`src/rtl/seqgen_if.sv`:
```
// Request/stream bundle between a pattern source (master) and the seqgen transmitter (slave).
// The master drives the request fields; the slave returns the serial stream and status.
interface seqgen_if #(
  parameter int W  = 16,
  parameter int LW = 5,
  parameter int CW = 8
) ();

  logic          start;
  logic [W-1:0]  data;
  logic [LW-1:0] len;
  logic [CW-1:0] rpt;

  logic          x;
  logic          valid;
  logic          busy;
  logic          done;
  logic [CW-1:0] hits;

  modport master (
    output start, data, len, rpt,
    input  x, valid, busy, done, hits
  );

  modport slave (
    input  start, data, len, rpt,
    output x, valid, busy, done, hits
  );

endinterface

```
`src/rtl/seqgen.sv`:
```
// Serial pattern transmitter: shifts data[len-1:0] out MSB-first, rpt+1 times back to back,
// and keeps a saturating count of overlapping 101 occurrences in the transmitted bits.
module seqgen #(
  parameter int W  = 16,
  parameter int LW = 5,
  parameter int CW = 8
) (
  input  logic    clk,
  input  logic    reset,
  seqgen_if.slave bus
);

  typedef enum logic [1:0] {
    S_IDLE = 2'd0,
    S_SEND = 2'd1,
    S_DONE = 2'd2
  } state_t;

  localparam logic [LW-1:0] LEN_MAX  = LW'(W);
  localparam logic [CW-1:0] HITS_MAX = '1;

  state_t        r_state;
  logic [W-1:0]  r_pattern;
  logic [W-1:0]  r_shift;
  logic [LW-1:0] r_len;
  logic [LW-1:0] r_bitcnt;
  logic [CW-1:0] r_pass;
  logic [1:0]    r_hist;
  logic [CW-1:0] r_hits;
  logic          r_x;
  logic          r_valid;
  logic          r_busy;
  logic          r_done;

  logic [LW-1:0] w_len;
  logic [W-1:0]  w_aligned;
  logic          w_hit;

  // Left-align the field so its MSB always sits at the top of the shift register.
  assign w_len     = (bus.len > LEN_MAX) ? LEN_MAX : bus.len;
  assign w_aligned = bus.data << (LEN_MAX - w_len);
  assign w_hit     = (r_hist == 2'b10) && r_x;

  always_ff @(posedge clk or negedge reset) begin
    if (!reset) begin
      r_state   <= S_IDLE;
      r_pattern <= '0;
      r_shift   <= '0;
      r_len     <= '0;
      r_bitcnt  <= '0;
      r_pass    <= '0;
      r_hist    <= '0;
      r_hits    <= '0;
      r_x       <= 1'b0;
      r_valid   <= 1'b0;
      r_busy    <= 1'b0;
      r_done    <= 1'b0;
    end else begin
      case (r_state)
        S_IDLE: begin
          r_done <= 1'b0;
          if (bus.start) begin
            r_hits    <= '0;
            r_hist    <= '0;
            r_pattern <= w_aligned;
            r_len     <= w_len;
            r_pass    <= bus.rpt;
            r_busy    <= 1'b1;
            if (w_len == '0) begin
              r_state <= S_DONE;
              r_done  <= 1'b1;
            end else begin
              r_state  <= S_SEND;
              r_valid  <= 1'b1;
              r_x      <= w_aligned[W-1];
              r_shift  <= {w_aligned[W-2:0], 1'b0};
              r_bitcnt <= w_len - 1'b1;
            end
          end
        end

        S_SEND: begin
          // The bit currently on x is scored here, so hits lags the bit by one cycle.
          r_hist <= {r_hist[0], r_x};
          if (w_hit && (r_hits != HITS_MAX)) begin
            r_hits <= r_hits + 1'b1;
          end
          if (r_bitcnt != '0) begin
            r_x      <= r_shift[W-1];
            r_shift  <= {r_shift[W-2:0], 1'b0};
            r_bitcnt <= r_bitcnt - 1'b1;
          end else if (r_pass != '0) begin
            r_pass   <= r_pass - 1'b1;
            r_x      <= r_pattern[W-1];
            r_shift  <= {r_pattern[W-2:0], 1'b0};
            r_bitcnt <= r_len - 1'b1;
          end else begin
            r_state <= S_DONE;
            r_x     <= 1'b0;
            r_valid <= 1'b0;
            r_done  <= 1'b1;
          end
        end

        S_DONE: begin
          r_state <= S_IDLE;
          r_done  <= 1'b0;
          r_busy  <= 1'b0;
        end

        default: begin
          r_state <= S_IDLE;
          r_x     <= 1'b0;
          r_valid <= 1'b0;
          r_busy  <= 1'b0;
          r_done  <= 1'b0;
        end
      endcase
    end
  end

  assign bus.x     = r_x;
  assign bus.valid = r_valid;
  assign bus.busy  = r_busy;
  assign bus.done  = r_done;
  assign bus.hits  = r_hits;

endmodule

```
`src/flat_wrapper.sv`:
```
// flat-port wrapper written by rule: the top's interface ports become plain ports
module seqgen_flat 
#(
  parameter int W  = 16,
  parameter int LW = 5,
  parameter int CW = 8
)
  (clk, reset, bus_start, bus_data, bus_len, bus_rpt, bus_x, bus_valid, bus_busy, bus_done, bus_hits);
  seqgen_if #(.W(W), .LW(LW), .CW(CW)) bus_i ();
  input  logic clk;
  input  logic reset;
  input wire logic [$bits(bus_i.start)-1:0] bus_start;
  input wire logic [$bits(bus_i.data)-1:0] bus_data;
  input wire logic [$bits(bus_i.len)-1:0] bus_len;
  input wire logic [$bits(bus_i.rpt)-1:0] bus_rpt;
  output wire logic [$bits(bus_i.x)-1:0] bus_x;
  output wire logic [$bits(bus_i.valid)-1:0] bus_valid;
  output wire logic [$bits(bus_i.busy)-1:0] bus_busy;
  output wire logic [$bits(bus_i.done)-1:0] bus_done;
  output wire logic [$bits(bus_i.hits)-1:0] bus_hits;
  assign bus_i.start = bus_start;
  assign bus_i.data = bus_data;
  assign bus_i.len = bus_len;
  assign bus_i.rpt = bus_rpt;
  assign bus_x = bus_i.x;
  assign bus_valid = bus_i.valid;
  assign bus_busy = bus_i.busy;
  assign bus_done = bus_i.done;
  assign bus_hits = bus_i.hits;
  seqgen #(.W(W), .LW(LW), .CW(CW)) u_core (.clk(clk), .reset(reset), .bus(bus_i));
endmodule
```
`config.mk`:
```
export PLATFORM = asap7
export DESIGN_NAME = seqgen_flat
export DESIGN_NICKNAME = d
export VERILOG_FILES = /design/src/rtl/seqgen_if.sv /design/src/rtl/seqgen.sv /design/src/flat_wrapper.sv
export SDC_FILE = /design/constraint.sdc
export NUM_CORES = 1
export LEC_CHECK = 0
export ABC_AREA = 1
export BUFFER_PORTS_ARGS = -buffer_cell BUFx3_ASAP7_75t_R
export CAP_MARGIN = 10
export CORE_ASPECT_RATIO = 1.75
export CORE_MARGIN = 2
export CORE_UTILIZATION = 59
export CORNER = TC
export CTS_CLUSTER_DIAMETER = 25
export DETAILED_ROUTE_END_ITERATION = 8
export PLACE_DENSITY = 0.79
export SLEW_MARGIN = 20
export SYNTH_ARGS = -nofsm -noshare
export SYNTH_HDL_FRONTEND = slang
export SYNTH_SLANG_ARGS = --single-unit
```
`constraint.sdc`:
```
# times in ps, capacitances in fF
create_clock -name clk -period 430 [get_ports clk]
set_clock_uncertainty 5 [all_clocks]
set_input_delay 21.5 -clock clk [delete_from_list [all_inputs] [get_ports clk]]
set_output_delay 21.5 -clock clk [all_outputs]
set_load 3 [all_outputs]
```
== Word level (Yosys, flattened, before mapping) ==
Cells that the tools add are included.
Storage, ports and cells
  register bits: 66
  word-level logic and storage cells: 92
Cells by class
  add/subtract/negate cells: 6
  $lt $le $gt $ge: 1
  eq/ne operators: 11
  shift operators: 1
  muxes and demuxes: 42
  bitwise operators: 2
  reductions and logical operators: 17
Operators by type and width (count)
  $mux 16: 4
  $mux 8: 5
  $pmux 16 s2: 1
  $pmux 8 s2: 2
  $mux 5: 5
  $shl 16x5->16: 1
  $sub 5x1->5 const B: 3
  $mux 1: 13
  $mux 2: 5
  $pmux 5 s2: 1
  $reduce_and 3->1: 3
  $add 8x1->8 const B: 1
  $ne 2x2->1 const B: 4
  $ne 8x8->1 const B: 1
  $pmux 2 s2: 2
  $reduce_and 2->1: 4
  $reduce_and 4->1: 2
  $reduce_bool 8->1: 1
  $sub 8x1->8 const B: 1
  $pmux 1 s3: 2
  $gt 5x5->1 const B: 1
  $logic_not 5->1: 1
  $reduce_and 5->1: 1
  $reduce_bool 5->1: 1
  10 further kinds: 15

== Longest topological paths before layout ==
Gate-level depths: netlist of run 1.
  depth after elaboration: 7
  depth in mapped cells: 11
  gate-level depth less buffers: 10

== Least setup slack after synthesis of run 1 ==
No wires, ideal clock.
  path type: reg-to-reg
  start: register u_core.r_hits[2], in the netlist u_core.bus.hits[2]
  end: register u_core.r_hits[2], in the netlist u_core.bus.hits[2]
  arrival time: 290.7 ps
  required time: 398.5 ps
  setup slack: 107.8 ps
  stages on the path, launching flop included: 9
  clock period less this slack: 322.2 ps
  cell sequence: DFFASRHQNx1 INVx1 AND3x1 NAND2x1 OR4x1 AOI21x1 BUFx3 NAND2x1 OAI21x1
On the way
  cells in the longest elaborated chain, start to end: 4
RTL lines
  from (decl): line seqgen.sv:29  | logic [CW-1:0] r_hits;
  from (signal assigned): line seqgen.sv:86  | r_hits <= r_hits + 1'b1;
  branches (longest 4 deep; another with $add 8x1->8)
Parallel ways; which one is timed is not known. The select of a mux whose other input is x is not followed.
A chain may end at the register's enable or synchronous reset.

== Worst setup path after layout of run 1 ==
  start: register u_core.r_state[0]
  end: register u_core.r_pass[5]
On the way
  cells in the longest elaborated chain, start to end: 3
RTL lines
  from (decl): line seqgen.sv:22  | state_t r_state;
  from (signal assigned): line seqgen.sv:46  | r_state <= S_IDLE;
  from (signal assigned): line seqgen.sv:70  | r_state <= S_DONE;
  from (signal assigned): line seqgen.sv:73  | r_state <= S_SEND;
  $eq 2x1->1 / $logic_not 2->1 (equally long branches): line seqgen.sv:59  | case (r_state)
  $ne 2x1->1 (no source line) (tied with other cells)
  $reduce_and 4->1 (no source line)
  to (signal assigned): line seqgen.sv:67  | r_pass <= bus.rpt;
  to (signal assigned): line seqgen.sv:93  | r_pass <= r_pass - 1'b1;
  to (decl): line seqgen.sv:27  | logic [CW-1:0] r_pass;
Parallel ways exist; a longest one is shown, timed or not.

==> impl_results.md, run 1 <==
* WP data required at approximately 470 ps
* Post-DP HPWL at around 1200 µm
* Most common cell after layout, fill and taps aside: NAND2x1
* Leakage at between 60 and 70 nW
* DRT iter0 DRCs at 71
* Unique masters post-synth at 33
* Wire length on M2 at 465 µm
* DR vias/cell at 6.59
* Most frequent cell on the critical path: NOR2x1
* DIE WIDTH at ~12 µm
* Std-Cell Rows at 53
* Area delta synth->final at 14.8%
* Filler Cell Count at 664
* Slowest cell delay on critical path at ~69 ps
* Status: finished, final reports clean
* DP Cell Count at 752
* Cell family with most CP delay: simple AND/OR/NAND/NOR gates
* Cell taking the most area after synthesis: DFFASRHQNx1
* Share of cells above drive strength 1 at 0.177
* Tmin final at a little under 400 ps
* Reg2Reg Setup Slack at 39 ps
* Num Clock Sinks at 65
* Crit. Startpoint: u_core.r_state[0]$_DFFE_PN0P_
* R2r startpoint: u_core.r_state[0]$_DFFE_PN0P_
* Post-synthesis cell area at 70.7 µm²
* Critical-path top delay cell: DFFASRHQNx1
* Via count at just over 5,000
* CORE AREA at between 100 and 150 µm²
* Starting Density at 0.602
* Num CTS Buffers at 9
* H-tree level count at 3
* RR Endpoint: u_core.r_pass[5]$_DFFE_PN0P_
* Crit start category: register
* CTS tree: built
* Syn Area/Cell at between 0.1 and 0.15 µm²
* Hold Path Class: primary input to async pin
* Post-route setup TNS at 0 ps
* M3 WL post-DR at slightly below 900 µm
* Synthesized flop and latch total at 65
* Critical path buffer and inverter count at 2
* CP cell instances: INVx1, NAND2x1, BUFx3, NOR2x1, NOR2x1, AOI21x1, OA21x2, OAI21x1
* MaxCap Viol Count at 0
* Clock root buffer: BUFx4
* # Post-CTS Setup Buffers at 0
* Largest net degree at the start of global routing at 66
* Post-Route WL at 1470 µm
* Hold Violations, Final at 0
* Vias in the first global route at 5,024
* Gr ovfl total at 0
* Worst-Margin Slew at roughly 230 ps
* Clock Latency Late Sink at 64 ps
* Setup crit end kind: register
* Ys Warns at 1
* Slew Limit Headroom at 0.278
* Pwr dens at between 4000 and 5000 mW/mm²
* Worst Path Arrival at approximately 430 ps
* Crit Path Max Fanout at 40
* Post-Layout Cell Count at a little under 800
* Final net count at 700
* Post-CTS Hold Buffers at 10
* Post-CTS resize count at 0
* Sequential-to-total area share from yosys stat at 0.348
* DIE AREA at 227 µm²
* DRT Pass-1 Iters at 3
* WL per Instance at 1.89 µm
* Routability cong. at between 0.5 and 0.6
* Worst-case reg-to-reg path depth at 8
* Die Ht at between 15 and 20 µm
* Antenna viol nets, final at 0
* Fmax at 2560 MHz
* Worst IR Drop VDD at roughly 0.0014 V
* Top cells by area, synth: DFFASRHQNx1, AOI21x1, OAI21x1
* Share of the synthesized area in the top cell type at 0.348
* Unrepaired setup endpoints after global routing: false
* Max-slew violations at 0
* Residual DRC count at 0
* # setup viols final at 0
* Antenna cells at 0
* I/O pin total at 44
* CTS max path bufs at 2
* Most frequent cells in the layout: NAND2x1, AOI21x1, DFFASRHQNx1, TIEHIx1, OAI21x1
* M4 WL at between 100 and 150 µm
* I/O Buffers at 43
* Crit path kind: register to register
* First-pass GRT wire length at 2410 µm
* Final period util at 0.909
* Mapped Cells at roughly 560
* GRT Total Usage at 0.0801
* Clock slew at reported path FFs at 23 ps
through the flow:
stage / util / cell area [µm²] / total power, W / hold slack, ps / worst slack [ps]
CTS: 0.691 / 81.2 / 0.000349 / 1.03 / 38.8
global route: 0.692 / 81.2 / 0.000359 / 0.546 / 20.5
global placement: 0.668 / 78.5 / 0.000218 / 41.1 / 44.3
finish: 0.692 / 81.2 / 0.000349 / 2.27 / 39.3
floorplan: - / 73.5 / 0.000201 / -4.66 / 108
detailed placement: 0.668 / 78.5 / 0.000219 / 41.1 / 34.4
worst register-to-register path, delay by kind of cell (launching register included):
kind                   cells  stage delay [ps]
flip-flops                 1               69
buffers and inverters      2               93
AO/OA/AOI/OAI              3               98
AND/OR/NAND/NOR            3              110
report_power, final:
group | internal [W] | total [W] | switching, W | leakage [nW]
clock | 0.0000607 | 0.000132 | 0.0000712 | 2.12
sequential | 0.000127 | 0.000130 | 0.00000315 | 11.3
combinational | 0.0000280 | 0.0000867 | 0.0000586 | 53.4
total | 0.000216 | 0.000349 | 0.000133 | 66.8
flip-flops by register name (all words and copies together), names as in the netlist:
signal	count
u_core.bus.busy	1
u_core.bus.done	1
u_core.bus.hits	8
u_core.bus.valid	1
u_core.bus.x	1
u_core.r_bitcnt	5
u_core.r_hist	2
u_core.r_len	5
u_core.r_pass	8
u_core.r_pattern	16
u_core.r_shift	15
u_core.r_state	2
kinds of logic after synthesis:
kind of cell           after synthesis  share of synthesized area
AO/OA/AOI/OAI                      217                      0.333
XOR/XNOR                             4                    0.00907
flip-flops                          65                      0.348
other                                1                   0.000618
buffers and inverters               97                     0.0792
AND/OR/NAND/NOR                    178                      0.229
worst max-delay path by stage:
stage	endpoint	slack, ps	cells after the start
after floorplan	u_core.bus.hits[2]$_DFFE_PN0P_	108	8
after global placement	u_core.r_pass[5]$_DFFE_PN0P_	44	7
after detailed placement	u_core.r_pass[5]$_DFFE_PN0P_	34	8
after CTS	u_core.r_pass[5]$_DFFE_PN0P_	39	8
after global routing	u_core.r_pass[5]$_DFFE_PN0P_	21	8
final	u_core.r_pass[5]$_DFFE_PN0P_	39	8
synth_stat cells, drive strengths merged:
| cell | count |
|---|---|
| AND2 | 12 |
| AND3 | 22 |
| AND4 | 3 |
| AO21 | 59 |
| AO22 | 7 |
| AO32 | 3 |
| AOI21 | 68 |
| AOI22 | 1 |
| BUF | 31 |
| DFFASRHQN | 65 |
| INV | 66 |
| NAND2 | 73 |
| NAND3 | 5 |
| NOR2 | 54 |
| NOR3 | 1 |
| OA21 | 15 |
| OAI21 | 62 |
| OAI22 | 2 |
| OR2 | 1 |
| OR3 | 4 |
| OR4 | 3 |
| TIEHI | 1 |
| XNOR2 | 1 |
| XOR2 | 3 |
area by class of cell:
cell class,instances,area [µm²],area share
Clock buffer,11,1.30,0.0160
Clock inverter,5,0.642,0.00790
Tie cell,65,2.84,0.0350
Timing Repair Buffer,62,5.26,0.0648
Multi-Input combinational cell,399,40.4,0.498
Inverter,66,3.00,0.0370
Tap cell,106,3.09,0.0381
Sequential cell,65,24.6,0.303
routing by layer:
metal,part of all wire,vias to the layer above,global-route usage
M6,0,0,0
M7,0,-,0
M1,-,2015,-
M4,0.069,38,0.0129
M2,0.32,2840,0.154
M3,0.59,242,0.192
M5,0.026,0,0.0235
(Power assumes the default switching activity.)
==> run 2, diff against run 1 <==
CORE_MARGIN = unset   (was 2)
SLEW_MARGIN = 25   (was 20)
==> impl_results.md, run 2 (synthesis gave the netlist of run 1 again) <==
* Post-Route WL at 1400 µm
* Filler Cell Count at about 700
* Crit path kind: register to register
* Wire length on M2 at around 440 µm
* DRT Pass-1 Iters at 3
* Antenna viol nets, final at 0
* CTS max path bufs at 2
* Worst-Margin Slew at 210 ps
* Slew Limit Headroom at 0.343
* Min-Delay Startpoint: bus_start
* Post-DP HPWL at roughly 1100 µm
* Clock Latency Late Sink at between 60 and 70 ps
* Residual DRC count at 0
* WP data required at approximately 470 ps
* # Post-CTS Setup Buffers at 0
* Final period util at 0.912
* Routability cong. at roughly 0.55
* Antenna cells at 0
* H-tree level count at 3
* Leakage at between 60 and 70 nW
* Share of cells above drive strength 1 at 0.178
* Num Clock Sinks at 65
* GRT Total Usage at 0.106
* Max-slew violations at 0
* Most frequent cells in the layout: NAND2x1, AOI21x1, DFFASRHQNx1, TIEHIx1, OAI21x1
* Hold Path Class: primary input to register
* R2r startpoint: u_core.r_state[0]$_DFFE_PN0P_
* DIE WIDTH at 10.3 µm
* Max FFs per register at 16
* Worst IR Drop VDD at about 0.0015 V
* Comb power frac at 0.247
* First-pass GRT wire length at about 2400 µm
* Post-CTS resize count at 0
* Largest register by flop count: u_core.r_pattern
* Crit. Startpoint: u_core.r_state[0]$_DFFE_PN0P_
* Die Ht at approximately 16 µm
* Setup crit end kind: register
* Largest net degree at the start of global routing at 66
* I/O pin total at 44
* Final net count at between 700 and 800
* DRT iter0 DRCs at between 100 and 150
* Clock slew at reported path FFs at 21 ps
* DIE AREA at between 150 and 200 µm²
* WL per Instance at 1.80 µm
* Tmin final at around 390 ps
* Top flop regs: u_core.r_pattern: 16 flops, u_core.r_shift: 15 flops
* Crit Path Max Fanout at 40
* Pwr dens at 4340 mW/mm²
* Crit start category: register
* # setup viols final at 0
* Clock root buffer: BUFx4
* M4 WL at approximately 84 µm
* CTS tree: built
* M3 WL post-DR at ~840 µm
* Post-CTS Hold Buffers at 10
* Status: finished, final reports clean
* Unrepaired setup endpoints after global routing: false
* Post-route setup TNS at 0 ps
* Int Power at 0.000226 W
* DR vias/cell at around 6.6
* Most common cell after layout, fill and taps aside: NAND2x1
* Worst Path Arrival at between 400 and 500 ps
* Starting Density at 0.602
* Via count at approximately 5,100
* Num CTS Buffers at 9
* CORE AREA at 117 µm²
* Sequential power share at 0.370
* Area delta synth->final at 14.8%
* Multi-input logic area at slightly above 40 µm²
* NetSw at 0.000127 W
* Hold WS at 3.20 ps
* Register area at roughly 25 µm²
* MaxCap Viol Count at 0
* I/O Buffers at 43
* Fmax at about 2500 MHz
* Sw Ratio at 0.359
* Hold Violations, Final at 0
* Vias in the first global route at slightly above 5,000
* Clock Power Share at 0.383
* Gr ovfl total at 0
* Std-Cell Rows at between 50 and 60
## run 2: changes by cell type in the layout (fill, tap and decap cells not counted)
cell	delta
BUFx2	+2
INVx5	+1
BUFx10	+1
CKINVDCx5p33	-1
INVx4	-2
## run 2: cell type report
class / count / area share
multi-input combinational: 399 / 0.498
sequential: 65 / 0.304
timing repair buffer: 63 / 0.0657
tap: 106 / 0.0381
inverter: 66 / 0.0370
tie: 65 / 0.0350
clock buffer: 13 / 0.0194
clock inverter: 3 / 0.00305
## run 2: final timing paths
check	endpoint	slack, ps	cells past startpoint
worst min register to register	u_core.r_shift[1]$_DFFE_PN0P_	53	1
worst max-delay path	u_core.r_pass[5]$_DFFE_PN0P_	38	8
worst max register to register	u_core.r_pass[5]$_DFFE_PN0P_	38	8
max in group asynchronous	u_core.r_shift[4]$_DFFE_PN0P_	353	3
min in group asynchronous	u_core.bus.hits[6]$_DFFE_PN0P_	10	3
worst min-delay path	u_core.r_len[0]$_DFFE_PN0P_	3	4
## run 2: power by group through the flow
stage	registers, W	logic [W]	clock network (W)
4_1_cts	0.000130	0.0000867	0.000136
2_1_floorplan	0.000132	0.0000685	0
3_5_place_dp	0.000134	0.0000850	0
3_3_place_gp	0.000134	0.0000840	0
6_report	0.000130	0.0000871	0.000135
5_1_grt	0.000130	0.0000918	0.000141
## run 2: critical path, cell delays in order (launching register included)
cell         delay (ps)
DFFASRHQNx1          69
INVx1                28
NAND2x1              21
BUFx3                63
NOR2x1               57
NOR2x1               28
AOI21x1              45
OA21x2               37
OAI21x1              12
## run 2: per-layer routing
layer / GRT usage / share of wire
M7: 0 / 0
M6: 0 / 0
M5: 0.0310 / 0.026
M4: 0.0166 / 0.060
M3: 0.264 / 0.60
M2: 0.199 / 0.31
## run 2: stage by stage
| step | instance area (µm²) | util | setup slack, ps | total power (W) | cells |
|---|---|---|---|---|---|
| global placement | 78.5 | 0.668 | 43.5 | 0.000218 | 752 |
| CTS | 81.0 | 0.690 | 41.1 | 0.000353 | 778 |
| floorplan | 73.5 | - | 108 | 0.000201 | 626 |
| global route | 81.2 | 0.691 | 18.0 | 0.000363 | 780 |
| finish | 81.2 | 0.691 | 37.7 | 0.000353 | 780 |
| detailed placement | 78.5 | 0.668 | 37.6 | 0.000219 | 752 |
==> run 3, diff against run 2 <==
CORE_MARGIN = 1.5   (was unset)
==> impl_results.md, run 3 (synthesis gave the netlist of run 1 again) <==
* Status: finished, final reports clean
* First-pass GRT wire length at about 2400 µm
* CORE AREA at between 100 and 150 µm²
* M4 WL at between 80 and 90 µm
* Crit Path Max Fanout at 40
* Starting Density at 0.598
* Die Ht at roughly 17 µm
* DRT iter0 DRCs at 69
* Util after Layout at 0.686
* # setup viols final at 0
* Crit. Startpoint: u_core.r_state[0]$_DFFE_PN0P_
* Critical-path top delay cell: DFFASRHQNx1
* Crit start category: register
* Final net count at 700
* Leakage at roughly 67 nW
* I/O pin total at 44
* R2r startpoint: u_core.r_state[0]$_DFFE_PN0P_
* WP data required at ~470 ps
* Post-CTS resize count at 0
* Max-slew violations at 0
* Critical path buffer and inverter count at 2
* Unrepaired setup endpoints after global routing: false
* Slowest cell delay on critical path at between 60 and 70 ps
* DR vias/cell at approximately 6.7
* Most frequent cell on the critical path: NOR2x1
* Top flop regs: u_core.r_pattern: 16 flops, u_core.r_shift: 15 flops
* Fmax at 2590 MHz
* Final period util at 0.897
* Hold WS at roughly 1.6 ps
* WL per Instance at between 1.5 and 2 µm
* Cell area after layout at between 80 and 90 µm²
* Wire length on M2 at approximately 440 µm
* Antenna viol nets, final at 0
* CTS tree: built
* Slew Limit Headroom at 0.240
* MaxCap Viol Count at 0
* Routability cong. at roughly 0.55
* Setup crit end kind: register
* Post-DP HPWL at approximately 1100 µm
* Worst IR Drop VDD at approximately 0.0018 V
* Share of cells above drive strength 1 at 0.176
* I/O Buffers at 43
* Top Metal Used: M5
* DIE WIDTH at ~11 µm
* Max FFs per register at 16
* # Post-CTS Setup Buffers at 0
* DRT Pass-1 Iters at 4
* Vias in the first global route at approximately 5,100
* Most common cell after layout, fill and taps aside: NAND2x1
* Cell family with most CP delay: simple AND/OR/NAND/NOR gates
* Crit path kind: register to register
* DIE AREA at about 200 µm²
* Dpl cell area at slightly below 80 µm²
* Post-CTS Hold Buffers at 10
* Post-Route WL at 1420 µm
* Most frequent cells in the layout: NAND2x1, AOI21x1, DFFASRHQNx1, TIEHIx1, OAI21x1
* Num Clock Sinks at 65
* Clock Latency Late Sink at slightly above 60 ps
* Worst Path Arrival at about 420 ps
* Largest register by flop count: u_core.r_pattern
* Worst-Margin Slew at ~240 ps
* M3 WL post-DR at ~860 µm
* Clock slew at reported path FFs at between 20 and 25 ps
* Area delta synth->final at 14.7%
* Residual DRC count at 0
* Hold Path Class: primary input to async pin
* Tmin final at ~390 ps
* Gr ovfl total at 0
* Std-Cell Rows at 53
* Clock root buffer: BUFx4
* Largest net degree at the start of global routing at 66
* Via count at between 5,000 and 6,000
* H-tree level count at 3
* Hold Violations, Final at 0
* Pwr dens at between 4000 and 5000 mW/mm²
* CP cell instances: INVx1, NAND2x1, BUFx3, NOR2x1, NOR2x1, AOI21x1, OA21x2, OAI21x1
* Antenna cells at 0
* GRT Total Usage at 0.0917
* Post-route setup TNS at 0 ps
* Num CTS Buffers at 9
* CTS max path bufs at 2
## run 3: cell types whose count changed in the layout (fill, tap and decap cells not counted)
cell,change
BUFx8,+1
INVx5,-1
BUFx2,-1
INVx3,-1
## run 3: per-layer routing
metal / up-vias / GRT usage
M3: 248 / 0.228
M6: 0 / 0
M7: - / 0
M2: 2901 / 0.170
M1: 2014 / -
M4: 28 / 0.0161
M5: 0 / 0.0209
## run 3: cell type report
| cell class | count | area [µm²] |
|---|---|---|
| repair buffers | 62 | 5.26 |
| inverters | 66 | 3.00 |
| clock buffers | 14 | 1.75 |
| fillers | 686 | 37.1 |
| tie cells | 65 | 2.84 |
| well taps | 106 | 3.09 |
| clock inverters | 1 | 0.0729 |
| multi-input cells | 399 | 40.4 |
| flip-flops and latches | 65 | 24.6 |
## run 3: per-stage QoR
stage / instances / total power (W) / setup slack [ps]
after detailed placement: 752 / 0.000219 / 37.4
after global routing: 778 / 0.000365 / 24.8
after global placement: 752 / 0.000218 / 45.2
final: 778 / 0.000354 / 44.1
after CTS: 777 / 0.000355 / 39.7
after floorplan: 626 / 0.000201 / 108
## run 3: power by group
group	switching [W]	total, W	internal [W]
logic	0.0000587	0.0000870	0.0000282
registers	0.00000289	0.000130	0.000128
clock network	0.0000615	0.000137	0.0000755
total	0.000123	0.000354	0.000231
## run 3: worst register-to-register path, stage by stage (launching register included)
cell	delay [ps]
DFFASRHQNx1	68
INVx1	29
NAND2x1	23
BUFx3	63
NOR2x1	57
NOR2x1	28
AOI21x1	45
OA21x2	39
OAI21x1	13
## run 3: path summary, 6_finish.rpt
kind                                                   to  slack [ps]  cells after the start
max in group asynchronous   u_core.r_shift[4]$_DFFE_PN0P_         343                      3
max                          u_core.r_pass[5]$_DFFE_PN0P_          44                      8
min                        u_core.bus.hits[6]$_DFFE_PN0P_           2                      3
max reg2reg                  u_core.r_pass[5]$_DFFE_PN0P_          44                      8
min in group clk              u_core.r_len[3]$_DFFE_PN0P_           3                      4
min reg2reg                 u_core.r_shift[1]$_DFFE_PN0P_          53                      1
